**config.mk**
```make
export PLATFORM = ihp-sg13g2
export DESIGN_NAME = seq_det_arb_ctrl_flat
export DESIGN_NICKNAME = d
export VERILOG_FILES = /design/src/rtl/seq_det_arb_ctrl_if.sv /design/src/rtl/seq_det_arb_ctrl.sv /design/src/flat_wrapper.sv
export SDC_FILE = /design/constraint.sdc
export NUM_CORES = 1
export LEC_CHECK = 0
export ABC_CLOCK_PERIOD_IN_PS = 2100
export BUFFER_PORTS_ARGS = -buffer_cell sg13g2_buf_4
export CAP_MARGIN = 20
export CORE_ASPECT_RATIO = 1.2
export CORE_MARGIN = 20
export CORE_UTILIZATION = 56
export DETAILED_ROUTE_END_ITERATION = 12
export PLACE_DENSITY_LB_ADDON = 0.05
export RECOVER_POWER = 25
export SYNTH_ARGS = -nofsm -noshare
export SYNTH_HDL_FRONTEND = slang
export SYNTH_SLANG_ARGS = --single-unit
```
**constraint.sdc**
```tcl
create_clock -name clk -period 2.1 [get_ports clk]
set_input_delay 0.63 -clock clk [delete_from_list [all_inputs] [get_ports clk]]
set_output_delay 0.63 -clock clk [all_outputs]
set_load 0.1 [all_outputs]
```
**src/rtl/seq_det_arb_ctrl_if.sv**
```systemverilog
// ============================================================================
// Module   : seq_det_arb_ctrl_if
// Purpose  : Bundles the requester handshake and detector-side signals of the
//            sequence-detector arbiter into one interface.
// Revision : 1.0 - initial release
// ----------------------------------------------------------------------------
// Signals
//   req      NREQ        per-requester burst request (level)
//   req_len  NREQ*LEN_W  per-requester burst length
//   sym_in   NREQ*DW     per-requester symbol
//   sym_vld  NREQ        per-requester symbol valid
//   sym_rdy  NREQ        per-requester symbol ready
//   gnt      NREQ        one-hot grant
//   done     NREQ        1-cycle burst-complete pulse
//   hit      1           detector output seen during the burst (valid with done)
//   aborted  1           burst ended by request drop (valid with done)
//   det_clr  1           detector synchronous clear
//   det_a    DW          detector symbol input
//   det_z    1           detector output
// Modports
//   master : arbiter/sequencer side
//   slave  : requester and detector side
// ============================================================================
`default_nettype none

interface seq_det_arb_ctrl_if #(
    parameter int NREQ  = 4,
    parameter int DW    = 4,
    parameter int LEN_W = 4
);
    logic [NREQ-1:0]       req;
    logic [NREQ*LEN_W-1:0] req_len;
    logic [NREQ*DW-1:0]    sym_in;
    logic [NREQ-1:0]       sym_vld;
    logic [NREQ-1:0]       sym_rdy;
    logic [NREQ-1:0]       gnt;
    logic [NREQ-1:0]       done;
    logic                  hit;
    logic                  aborted;
    logic                  det_clr;
    logic [DW-1:0]         det_a;
    logic                  det_z;

    modport master (
        input  req, req_len, sym_in, sym_vld, det_z,
        output sym_rdy, gnt, done, hit, aborted, det_clr, det_a
    );

    modport slave (
        output req, req_len, sym_in, sym_vld, det_z,
        input  sym_rdy, gnt, done, hit, aborted, det_clr, det_a
    );
endinterface

`default_nettype wire

```
**src/rtl/seq_det_arb_ctrl.sv**
```systemverilog
// ============================================================================
// Module   : seq_det_arb_ctrl
// Purpose  : Round-robin arbiter/sequencer sharing one sequence-detector among
//            NREQ requesters. The granted requester streams a burst of
//            req_len symbols; the block clears the detector, feeds symbols,
//            drains the detector latency and reports hit/aborted with done.
// Revision : 1.0 - initial release
// ----------------------------------------------------------------------------
// Ports
//   clk    in  clock, rising edge
//   rst_n  in  asynchronous reset, active low
//   bus    seq_det_arb_ctrl_if.master (requester handshake + detector side)
// ============================================================================
`default_nettype none

module seq_det_arb_ctrl #(
    parameter int            NREQ     = 4,
    parameter int            DW       = 4,
    parameter int            LEN_W    = 4,
    parameter logic [DW-1:0] IDLE_SYM = DW'(4'hF)
) (
    input  wire logic          clk,
    input  wire logic          rst_n,
    seq_det_arb_ctrl_if.master bus
);

    localparam int PW = $clog2(NREQ);

    typedef enum logic [2:0] {
        S_IDLE   = 3'd0,
        S_CLR    = 3'd1,
        S_FEED   = 3'd2,
        S_DRAIN  = 3'd3,
        S_REPORT = 3'd4
    } state_t;

    state_t          r_state;
    logic [NREQ-1:0] r_gnt;
    logic [NREQ-1:0] r_rdy;
    logic [NREQ-1:0] r_done;
    logic            r_hit;
    logic            r_aborted;
    logic            r_det_clr;
    logic [PW-1:0]   r_ptr;      // last granted requester; also the active select
    logic [LEN_W-1:0] r_len;
    logic [LEN_W-1:0] r_cnt;
    logic            r_xfer_d;   // a transfer happened in the previous cycle
    logic            r_drain;    // second DRAIN cycle

    logic            w_any;
    logic [PW-1:0]   w_sel;
    logic [NREQ-1:0] w_gnt_nxt;
    logic [LEN_W-1:0] w_len_sel;
    logic            w_xfer;
    logic [DW-1:0]   w_sym;
    logic            w_req_sel;
    logic            w_z_seen;
    logic [LEN_W-1:0] w_cnt_inc;

    // Round-robin search starting just after the last granted requester.
    always_comb begin
        int idx;
        idx   = 0;
        w_sel = r_ptr;
        w_any = 1'b0;
        for (int k = 1; k <= NREQ; k++) begin
            idx = int'(r_ptr) + k;
            if (idx >= NREQ) begin
                idx = idx - NREQ;
            end
            if (!w_any && bus.req[idx]) begin
                w_any = 1'b1;
                w_sel = PW'(idx);
            end
        end
    end

    assign w_gnt_nxt = NREQ'(1) << w_sel;
    assign w_len_sel = bus.req_len[int'(w_sel)*LEN_W +: LEN_W];

    // sym_rdy is only ever set on the granted bit, so the OR is the transfer.
    assign w_xfer    = |(bus.sym_vld & r_rdy);
    assign w_sym     = bus.sym_in[int'(r_ptr)*DW +: DW];
    assign w_req_sel = bus.req[r_ptr];
    assign w_cnt_inc = r_cnt + LEN_W'(1);

    // det_z is only trusted one cycle after a transfer or while draining;
    // anything else is left over from the previous burst or from a gap.
    assign w_z_seen  = bus.det_z && (r_xfer_d || (r_state == S_DRAIN));

    always_ff @(posedge clk or negedge rst_n) begin
        if (!rst_n) begin
            r_state   <= S_IDLE;
            r_gnt     <= '0;
            r_rdy     <= '0;
            r_done    <= '0;
            r_hit     <= 1'b0;
            r_aborted <= 1'b0;
            r_det_clr <= 1'b0;
            r_ptr     <= PW'(NREQ - 1);
            r_len     <= '0;
            r_cnt     <= '0;
            r_xfer_d  <= 1'b0;
            r_drain   <= 1'b0;
        end else begin
            r_done    <= '0;
            r_det_clr <= 1'b0;
            case (r_state)
                S_IDLE: begin
                    if (w_any) begin
                        r_state   <= S_CLR;
                        r_gnt     <= w_gnt_nxt;
                        r_ptr     <= w_sel;
                        r_len     <= w_len_sel;
                        r_cnt     <= '0;
                        r_det_clr <= 1'b1;
                        r_hit     <= 1'b0;
                        r_aborted <= 1'b0;
                        r_xfer_d  <= 1'b0;
                        r_drain   <= 1'b0;
                    end
                end
                S_CLR: begin
                    if (r_len == '0) begin
                        r_state <= S_DRAIN;
                    end else begin
                        r_state <= S_FEED;
                        r_rdy   <= r_gnt;
                    end
                end
                S_FEED: begin
                    r_xfer_d <= w_xfer;
                    if (!w_req_sel) begin
                        r_state   <= S_DRAIN;
                        r_rdy     <= '0;
                        r_aborted <= 1'b1;
                        r_hit     <= 1'b0;
                    end else begin
                        if (w_z_seen) begin
                            r_hit <= 1'b1;
                        end
                        if (w_xfer) begin
                            r_cnt <= w_cnt_inc;
                            if (w_cnt_inc == r_len) begin
                                r_state <= S_DRAIN;
                                r_rdy   <= '0;
                            end
                        end
                    end
                end
                S_DRAIN: begin
                    r_xfer_d <= 1'b0;
                    if (w_z_seen && !r_aborted) begin
                        r_hit <= 1'b1;
                    end
                    if (r_drain) begin
                        r_state <= S_REPORT;
                        r_done  <= r_gnt;
                    end else begin
                        r_drain <= 1'b1;
                    end
                end
                S_REPORT: begin
                    r_state <= S_IDLE;
                    r_gnt   <= '0;
                end
                default: begin
                    r_state <= S_IDLE;
                end
            endcase
        end
    end

    assign bus.gnt     = r_gnt;
    assign bus.sym_rdy = r_rdy;
    assign bus.done    = r_done;
    assign bus.hit     = r_hit;
    assign bus.aborted = r_aborted;
    assign bus.det_clr = r_det_clr;
    // Symbol passes straight through on a transfer so the detector sees it
    // in the same cycle; every other cycle carries the idle symbol.
    assign bus.det_a   = w_xfer ? w_sym : IDLE_SYM;

endmodule

`default_nettype wire

```
**src/flat_wrapper.sv**
```systemverilog
// flat-port wrapper written by rule: the top's interface ports become plain ports
module seq_det_arb_ctrl_flat 
#(
    parameter int            NREQ     = 4,
    parameter int            DW       = 4,
    parameter int            LEN_W    = 4,
    parameter logic [DW-1:0] IDLE_SYM = DW'(4'hF)
)
  (clk, rst_n, bus_req, bus_req_len, bus_sym_in, bus_sym_vld, bus_det_z, bus_sym_rdy, bus_gnt, bus_done, bus_hit, bus_aborted, bus_det_clr, bus_det_a);
  seq_det_arb_ctrl_if #(.NREQ(NREQ), .DW(DW), .LEN_W(LEN_W)) bus_i ();
  input  wire logic clk;
  input  wire logic rst_n;
  input wire logic [$bits(bus_i.req)-1:0] bus_req;
  input wire logic [$bits(bus_i.req_len)-1:0] bus_req_len;
  input wire logic [$bits(bus_i.sym_in)-1:0] bus_sym_in;
  input wire logic [$bits(bus_i.sym_vld)-1:0] bus_sym_vld;
  input wire logic [$bits(bus_i.det_z)-1:0] bus_det_z;
  output wire logic [$bits(bus_i.sym_rdy)-1:0] bus_sym_rdy;
  output wire logic [$bits(bus_i.gnt)-1:0] bus_gnt;
  output wire logic [$bits(bus_i.done)-1:0] bus_done;
  output wire logic [$bits(bus_i.hit)-1:0] bus_hit;
  output wire logic [$bits(bus_i.aborted)-1:0] bus_aborted;
  output wire logic [$bits(bus_i.det_clr)-1:0] bus_det_clr;
  output wire logic [$bits(bus_i.det_a)-1:0] bus_det_a;
  assign bus_i.req = bus_req;
  assign bus_i.req_len = bus_req_len;
  assign bus_i.sym_in = bus_sym_in;
  assign bus_i.sym_vld = bus_sym_vld;
  assign bus_i.det_z = bus_det_z;
  assign bus_sym_rdy = bus_i.sym_rdy;
  assign bus_gnt = bus_i.gnt;
  assign bus_done = bus_i.done;
  assign bus_hit = bus_i.hit;
  assign bus_aborted = bus_i.aborted;
  assign bus_det_clr = bus_i.det_clr;
  assign bus_det_a = bus_i.det_a;
  seq_det_arb_ctrl #(.NREQ(NREQ), .DW(DW), .LEN_W(LEN_W), .IDLE_SYM(IDLE_SYM)) u_core (.clk(clk), .rst_n(rst_n), .bus(bus_i));
endmodule
```
==> results of run 1 <==
-- cell type report --
class	count	share of cell area, %
Timing Repair Buffer	71	22.8
Clock buffer	9	3.13
Inverter	6	1.13
Sequential cell	30	35.2
Clock inverter	2	0.261
Multi-Input combinational cell	142	37.5
-- cells in the mapped netlist --
| cell | instances |
|---|---|
| a21o_1 | 4 |
| buf_4 | 4 |
| nor2b_1 | 5 |
| mux4_1 | 5 |
| a21oi_1 | 12 |
| buf_8 | 2 |
| nand2b_1 | 6 |
| inv_2 | 1 |
| buf_16 | 1 |
| nor3_1 | 1 |
| nor2_1 | 10 |
| nand2b_2 | 1 |
| or4_2 | 3 |
| buf_2 | 2 |
| inv_8 | 1 |
| or2_2 | 1 |
| and2_1 | 9 |
| or4_1 | 2 |
| or2_1 | 5 |
| and3_1 | 4 |
| or3_1 | 2 |
| inv_1 | 4 |
| nand3_1 | 9 |
| dfrbpq_1 | 30 |
| nor4_2 | 1 |
| a21oi_2 | 3 |
| nor4_1 | 2 |
| a22oi_1 | 7 |
| buf_1 | 1 |
| xor2_1 | 4 |
| nand2_1 | 16 |
| nor3_2 | 2 |
| a221oi_1 | 4 |
| o21ai_1 | 23 |
| nand2_2 | 1 |
-- where the power goes --
| group | switching, mW | internal [mW] | total, mW |
|---|---|---|---|
| clock | 0.127 | 0.159 | 0.286 |
| sequential | 0.157 | 1.07 | 1.22 |
| combinational | 0.774 | 0.469 | 1.24 |
-- routing by layer --
layer,vias up,global-route usage (%)
Metal5,-,0
Metal4,2,0.315
Metal3,61,11.7
Metal2,721,18.9
Metal1,845,-
-- cells by family (layout without fill, tap and decap cells) --
group           count (synthesis)  in the layout  synth area share, %
simple gates                   80             80                 23.7
flops                          30             30                 45.1
mux                             5              5                 5.84
xor+xnor                        4              4                 1.78
buf+inv                        16             88                 6.85
compound gates                 53             53                 16.7
-- registers in the layout, summed over array words and instances, names as in the netlist, 2 cells and up --
register	cells
u_core.r_state	3
u_core.r_cnt	4
u_core.bus.sym_rdy	4
u_core.r_ptr	2
u_core.bus.done	4
u_core.bus.gnt	4
u_core.r_len	4
-- worst max-delay path by stage --
stage                   startpoint            to  slack, ns  cells after the start
floorplan           bus_sym_vld[1]  bus_det_a[0]       0.20                      4
global placement    bus_sym_vld[1]  bus_det_a[1]       0.24                      5
detailed placement  bus_sym_vld[2]  bus_det_a[3]       0.21                      5
CTS                 bus_sym_vld[2]  bus_det_a[3]       0.21                      5
global route        bus_sym_vld[2]  bus_det_a[2]       0.14                      5
finish              bus_sym_vld[2]  bus_det_a[3]       0.21                      5
-- worst max-delay path, delay by kind of cell --
kind / cells / cell delay (ns)
and+or+nand+nor: 2 / 0.31
buffers and inverters: 2 / 0.22
AOI/OAI and AO/OA: 1 / 0.09
-- stage by stage --
step	setup slack, ns	std cells	utilization, %
floorplan	0.202	188	-
global placement	0.243	249	73.7
detailed placement	0.210	249	73.7
CTS	0.205	260	76.3
global route	0.143	260	76.1
finish	0.213	260	76.1
==> flow_summary.toml, run 1 <==
[status]
status = "finished, final reports clean"

[clock_tree]
ctsHoldBuffers = 0
clock-sinks = 30
cts.repair.resized = 0
clockBufferDepth = 2
cts_root_buf = "buf_4"
clk_pin_slew_ns = 0.03
clock_latency_ns = 0.21
numCtsBuffers = 9
h-tree-depth = 3
cts_tree = "done"
postCtsSetupRepairBufs = 0

[worst_hold_path]
hold_end = "u_core.bus.done[0]"
hp-start = "u_core.bus.gnt[0]"
hold_depth = 1
min_path_type = "reg -> reg"

[worst_setup_path]
worstPathArrival_ns = 1.26
worstPathRequired_ns = 1.47
r2r_start = "u_core.r_ptr[0]"
crit_top_cell = "buf_4"
crit_path_top_delay_cell = "and2_1"
path_max_fanout = 7
max_stage_delay_ns = 0.19
r2r_end = "u_core.r_cnt[1]"
path_cells = "buf_4 > a22oi_1 > and2_1 > or2_1 > buf_4"
rrSetupSlack_ns = 0.73
endpoint_kind = "primary output"
r2r_cells = 6
cp-start-kind = "input port"
path_class = "in -> out"

[grt]
grt_use_total_pct = 7.47
grt_max_degree = 9
grt_pass1_wl_mm = 11.4
grt_pass1_vias = 1774
antenna_found_initial = 0
overflow = 0

[placed_design]
postPlaceCellArea_mm2 = 0.00404
portBuffers = 61
gp_routability_congestion = 0.609
dpl.hpwl_mm = 5.64

[detailed_routing]
routed.top_layer = "Metal5"
wirelength_mm = 6.85
route.detailed.drc = 0
drt-pass1-iter-count = 4
wl_metal3_mm = 3.00
antenna_left = 0
wl_per_cell_um = 26.4
drtIter0Drc = 72
wl_metal4_um = 304
viasPerCell = 6.27
vias = 1629
wl_metal2_mm = 3.54

[die]
placementRows = 21
die_y_um = 124
nWellTaps = 0
dieWidth_um = 110
ios = 62
die-area_mm2 = 0.0136
start_util_pct = 59.4
coreArea_mm2 = 0.00549

[cells_and_area]
mostFrequentLayoutCells = "buf_4 (69), dfrbpq_1 (30), o21ai_1 (23), nand2_1 (16), a21oi_1 (12)"
fillers = 225
nets = 303
regArea_mm2 = 0.00147
drive_above_1_share_pct = 31.9
design_area_mm2 = 0.00418
multi_input_area_mm2 = 0.00157
n_antenna_cell = 0
area_growth_pct = 28.1
final_common_cell = "buf_4"

[synthesis]
synth_seq_area_share_pct = 45.1
netlist_instances = 188
synthTopCellsByArea = "dfrbpq_1 (45%), o21ai_1 (6.4%), mux4_1 (5.8%), nand2_1 (3.6%), a21oi_1 (3.3%)"
yosysTopAreaCell = "dfrbpq_1"
yosysUniqueCellTypes = 35
synth-seq-cells = 30
syn_avg_cell_area_um2 = 17.3
netlist_area_mm2 = 0.00326
yosysWarnings = 1
syn_nets = 231
synth_top_area_share_pct = 45.1

[pwr]
p_total_mw = 2.75
power.leakage_nw = 118
ir_worst_vdd_v = 0.00683
cellPowerDensity_mw_per_mm2 = 659

[sta]
period_minus_slack_ns = 1.89
hold_viol = 0
slew_headroom_pct = 86.7
drv_fanout = 0
tightest_slew_ns = 0.334
period_share_pct = 89.9
holdWs_ns = 0.309
tns_ns = 0
drv_slew = 0
skew_ns = 0.00383
max_freq_ghz = 0.530
rsz0062_at_grt = "false"
final-setup-viol-count = 0

[flow_run]
maxCapViolations = 0
No activity file was read; power rests on OpenSTA's default activity.
==> run 2, diff against run 1 <==
ABC_CLOCK_PERIOD_IN_PS = 1500   (was 2100)
CELL_PAD_IN_SITES_DETAIL_PLACEMENT = 1   (was unset)
CELL_PAD_IN_SITES_GLOBAL_PLACEMENT = 1   (was unset)
CORE_UTILIZATION = 37   (was 56)
clock period = 1.5 ns   (was 2.1 ns; I/O delays follow)
==> run 2 against run 1 <==
- clock-buffer cell count up 5
- non-clock buffer count up 7
- first-iteration DRC count up 44%
- flip-flop and latch count unchanged
- largest power group unchanged
- highest routed layer is now Metal4
==> flow_summary.toml, run 2 (synthesis results as in run 1) <==
[status]
status = "finished, final reports clean"

[cells_and_area]
multi_input_area_mm2 = 0.00158
final_common_cell = "buf_4"
nets = 310
mostFrequentLayoutCells = "buf_4 (65), dfrbpq_1 (25), o21ai_1 (23), buf_1 (21), nand2_1 (16)"
regArea_mm2 = 0.00148
area_growth_pct = 33.0
n_antenna_cell = 0
fillers = 566
drive_above_1_share_pct = 34.9

[sta]
max_freq_ghz = 0.689
setup_ws_ns = 0.0484
drv_fanout = 0
period_share_pct = 96.8
skew_ns = 0.00598
tightest_slew_ns = 0.345
slew_headroom_pct = 86.3
period_minus_slack_ns = 1.45
final-setup-viol-count = 0
drv_slew = 0
hold_viol = 0
holdWs_ns = 0.307

[worst_setup_path]
path_cells = "mux4_1 > or2_2 > buf_8"
path_buf_inv = 1
worstPathRequired_ns = 1.05
cpLargestDelayFamily = "flip-flops"
worstPathArrival_ns = 1.00
path_max_fanout = 5
endpoint_kind = "primary output"
cp-start-kind = "register"
max_stage_delay_ns = 0.26
path_class = "reg -> out"
rrSetupSlack_ns = 0.19
crit_path_top_delay_cell = "dfrbpq_2"

[die]
die-area_mm2 = 0.0180
dieWidth_um = 126
die_y_um = 143
placementRows = 26
start_util_pct = 38.8
coreArea_mm2 = 0.00840
nWellTaps = 0
ios = 62

[pwr]
ir_worst_vdd_v = 0.00427
power.leakage_nw = 259
cellPowerDensity_mw_per_mm2 = 935

[grt]
grt_use_total_pct = 6.28
grt_max_degree = 9
grt_pass1_wl_mm = 12.1
grt_pass1_vias = 1812
antenna_found_initial = 0
overflow = 0

[clock_tree]
cts_tree = "done"
numCtsBuffers = 9
clock-sinks = 30
cts_root_buf = "buf_4"
clk_pin_slew_ns = 0.04
ctsHoldBuffers = 0
clock_latency_ns = 0.22
h-tree-depth = 3
clockBufferDepth = 2

[detailed_routing]
drtIter0Drc = 104
drt-pass1-iter-count = 4
viasPerCell = 6.15
wl_per_cell_um = 29.0
wirelength_mm = 7.90
vias = 1673
antenna_left = 0
route.detailed.drc = 0

[placed_design]
portBuffers = 61
place_ws_ns = -0.0288
dpl.hpwl_mm = 6.57
gp_routability_congestion = 0.612

[flow_run]
maxCapViolations = 0

[worst_hold_path]
min_path_type = "reg -> reg"
## run 2: cell count changes in the layout (fill, tap and decap cells not counted)
| cell | previous run | this run |
|---|---|---|
| buf_1 | 11 | 21 |
| buf_8 | 0 | 5 |
| dfrbpq_1 | 30 | 25 |
| dfrbpq_2 | 0 | 5 |
| buf_4 | 69 | 65 |
| or2_1 | 5 | 1 |
| or2_2 | 1 | 5 |
| and2_1 | 9 | 8 |
| and2_2 | 0 | 1 |
| buf_2 | 0 | 1 |
## run 2: worst reg2reg max path: stages (launching register included)
cell and delay, ns:
dfrbpq_2 0.26, buf_1 0.18, mux4_1 0.22, and3_1 0.22, nand2b_2 0.16, a21oi_2 0.08, nand2b_1 0.07
## run 2: cell type report
cell class	instances	area share [%]
Clock inverter	2	0.251
Inverter	6	1.09
Timing Repair Buffer	78	24.4
Clock buffer	14	3.85
Multi-Input combinational cell	142	36.4
Sequential cell	30	34.1
## run 2: path summary, 6_finish.rpt
| path | start | depth (start not counted) | end |
|---|---|---|---|
| hold reg to reg | u_core.r_xfer_d | 2 | u_core.r_xfer_d |
| max in group asynchronous | rst_n | 2 | u_core.r_len[3] |
| setup / recovery | u_core.r_ptr[0] | 3 | bus_det_a[1] |
| setup reg to reg | u_core.r_ptr[0] | 6 | u_core.r_cnt[1] |
| hold / removal | u_core.r_xfer_d | 2 | u_core.r_xfer_d |
| min in group asynchronous | rst_n | 1 | u_core.r_state[0] |
## run 2: report_power, final
group          total (mW)  switching, mW  internal, mW
clock               0.460          0.199         0.260
combinational        1.87           1.13         0.736
sequential           1.73          0.226          1.50
## run 2: stage by stage
stage | utilization, % | area [µm²] | total power, mW | std cells | setup TNS [ns]
floorplan | - | 3270 | 3.12 | 188 | 0
global placement | 49.1 | 4130 | 3.51 | 256 | 0
detailed placement | 49.1 | 4130 | 3.57 | 256 | -0.103
CTS | 51.3 | 4310 | 4.05 | 272 | 0
global route | 51.6 | 4340 | 4.27 | 272 | -0.0133
finish | 51.6 | 4340 | 4.06 | 272 | 0
## run 2: what timing repair did
action,4_1_cts,5_1_grt
setup endpoints to repair,4,4
resized for setup,2,4
pin swaps,0,0
setup buffers,0,0
## run 2: per-layer routing
| layer | wire, µm | GRT usage, % |
|---|---|---|
| Metal2 | 4260 | 16.3 |
| Metal3 | 3490 | 9.65 |
| Metal4 | 150 | 0.108 |
| Metal5 | 0 | 0 |
==> run 3, diff against run 2 <==
ABC_CLOCK_PERIOD_IN_PS = 1800   (was 1500)
CORE_UTILIZATION = 44   (was 37)
GPL_ROUTABILITY_DRIVEN = 0   (was unset)
clock period = 1.8 ns   (was 1.5 ns; I/O delays follow)
==> run 3 against run 2 <==
- final cell count shrank 3.3%
- wire length is essentially flat
- hold slack lost 0.010 ns
- non-clock buffer count shrank 4
- flip-flop and latch count is the same
- largest cell class unchanged
- highest routed layer is now Metal5
- sequential power shrank 17%
- register-to-register slack gained 0.15 ns
- via count shrank 1.4%
- largest power group unchanged
- critical path type is now in -> out
- die area shrank 11%
- power shrank 20%
- global-route usage grew 0.80 points
==> flow_summary.toml, run 3 (synthesis results as in run 1) <==
[sta]
final-setup-viol-count = 0
period_share_pct = 92.9
drv_fanout = 0
skew_ns = 0.00517
hold_viol = 0
period_minus_slack_ns = 1.67
max_freq_ghz = 0.598
tns_ns = 0
rsz0062_at_grt = "false"
slew_headroom_pct = 84.4
tightest_slew_ns = 0.391
drv_slew = 0

[detailed_routing]
wl_per_cell_um = 30.1
drtIter0Drc = 125
vias = 1650
wl_metal2_mm = 4.48
wl_metal3_mm = 3.30
route.detailed.drc = 0
drt-pass1-iter-count = 4
viasPerCell = 6.27
antenna_left = 0
wirelength_mm = 7.91
wl_metal4_um = 97

[die]
die-area_mm2 = 0.0159
nWellTaps = 0
die_y_um = 134
ios = 62
dieWidth_um = 119
coreArea_mm2 = 0.00710
start_util_pct = 45.9
placementRows = 24

[pwr]
ir_worst_vdd_v = 0.0239
comb_power_share_pct = 45.8
cellPowerDensity_mw_per_mm2 = 777
swShare_pct = 39.3
p_switching_mw = 1.28
p_seq_share_pct = 43.9
power.internal_mw = 1.98
power.leakage_nw = 186
clockPowerShare_pct = 10.3

[clock_tree]
clockBufferDepth = 2
clock-sinks = 30
cts_root_buf = "buf_4"
h-tree-depth = 3
postCtsSetupRepairBufs = 0
clock_latency_ns = 0.22
clk_pin_slew_ns = 0.03
ctsHoldBuffers = 0
cts.repair.resized = 0
numCtsBuffers = 9
cts_tree = "done"

[cells_and_area]
post-route-util_pct = 59.2
mostFrequentLayoutCells = "buf_4 (69), dfrbpq_1 (30), o21ai_1 (23), nand2_1 (16), buf_1 (14)"
fillers = 468
area_growth_pct = 28.8
drive_above_1_share_pct = 31.6
nets = 306
final_common_cell = "buf_4"
n_antenna_cell = 0
regArea_mm2 = 0.00147
multi_input_area_mm2 = 0.00157

[worst_setup_path]
critPathCapture = "bus_det_a[2]"
path_cells = "buf_4 > a22oi_1 > and2_1 > or2_1 > buf_4"
r2r_end = "u_core.r_cnt[2]"
path_class = "in -> out"
endpoint_kind = "primary output"
crit_path_top_delay_cell = "and2_1"
r2r_cells = 6
worstPathRequired_ns = 1.26
rrSetupSlack_ns = 0.34
path_max_fanout = 5
worstPathArrival_ns = 1.13
max_stage_delay_ns = 0.18
crit_start = "bus_sym_vld[1]"
cp-start-kind = "input port"
r2r_start = "u_core.r_ptr[0]"
crit_top_cell = "buf_4"

[status]
status = "finished, final reports clean"

[worst_hold_path]
min_path_type = "reg -> reg"

[grt]
grt_pass1_vias = 1743
overflow = 0
grt_pass1_wl_mm = 12.1
grt_use_total_pct = 7.08
antenna_found_initial = 0
grt_max_degree = 9

[flow_run]
maxCapViolations = 0

[placed_design]
dpl.hpwl_mm = 6.56
portBuffers = 61
-- run 3: critical path, delay by kind of cell --
kind | cells | cell delay (ns)
simple gates | 2 | 0.30
compound gates | 1 | 0.07
buf+inv | 2 | 0.22
-- run 3: routing by layer --
| metal | vias up | part of all wire [%] | GRT usage [%] |
|---|---|---|---|
| Metal2 | 769 | 57 | 19.9 |
| Metal1 | 857 | - | - |
| Metal5 | - | 0.37 | 0 |
| Metal4 | 2 | 1.2 | 0 |
| Metal3 | 22 | 42 | 9.80 |
-- run 3: worst min path at each step --
stage	endpoint	slack [ns]	depth (start not counted)	from
after detailed placement	u_core.r_xfer_d	0.29	2	u_core.r_xfer_d
after floorplan	u_core.r_xfer_d	0.27	2	u_core.r_xfer_d
after global placement	u_core.r_drain	0.28	2	u_core.r_state[1]
after global routing	u_core.r_xfer_d	0.32	2	u_core.r_xfer_d
final	u_core.r_xfer_d	0.30	2	u_core.r_xfer_d
after CTS	u_core.r_xfer_d	0.30	2	u_core.r_xfer_d
-- run 3: layout make-up --
| cell class | count | area share (%) |
|---|---|---|
| clock buffer | 9 | 3.11 |
| clock inverter | 2 | 0.259 |
| inverter | 6 | 1.12 |
| multi-input combinational | 142 | 37.3 |
| sequential | 30 | 35.0 |
| timing repair buffer | 74 | 23.2 |
-- run 3: through the flow --
stage	area [µm²]	std cells	worst slack (ns)	total power [mW]	hold slack [ns]
finish	4200	263	0.128	3.26	0.297
global route	4200	263	0.0847	3.42	0.316
CTS	4210	263	0.119	3.28	0.301
detailed placement	4060	252	0.123	2.94	0.291
global placement	4060	252	0.136	2.87	0.284
floorplan	3260	188	0.0816	2.59	0.270
-- run 3: power groups by stage --
stage	clock network (mW)	logic [mW]	registers, mW
floorplan	0	0.908	1.68
global placement	0	1.45	1.42
detailed placement	0	1.49	1.44
CTS	0.347	1.50	1.43
global route	0.370	1.59	1.45
finish	0.337	1.49	1.43
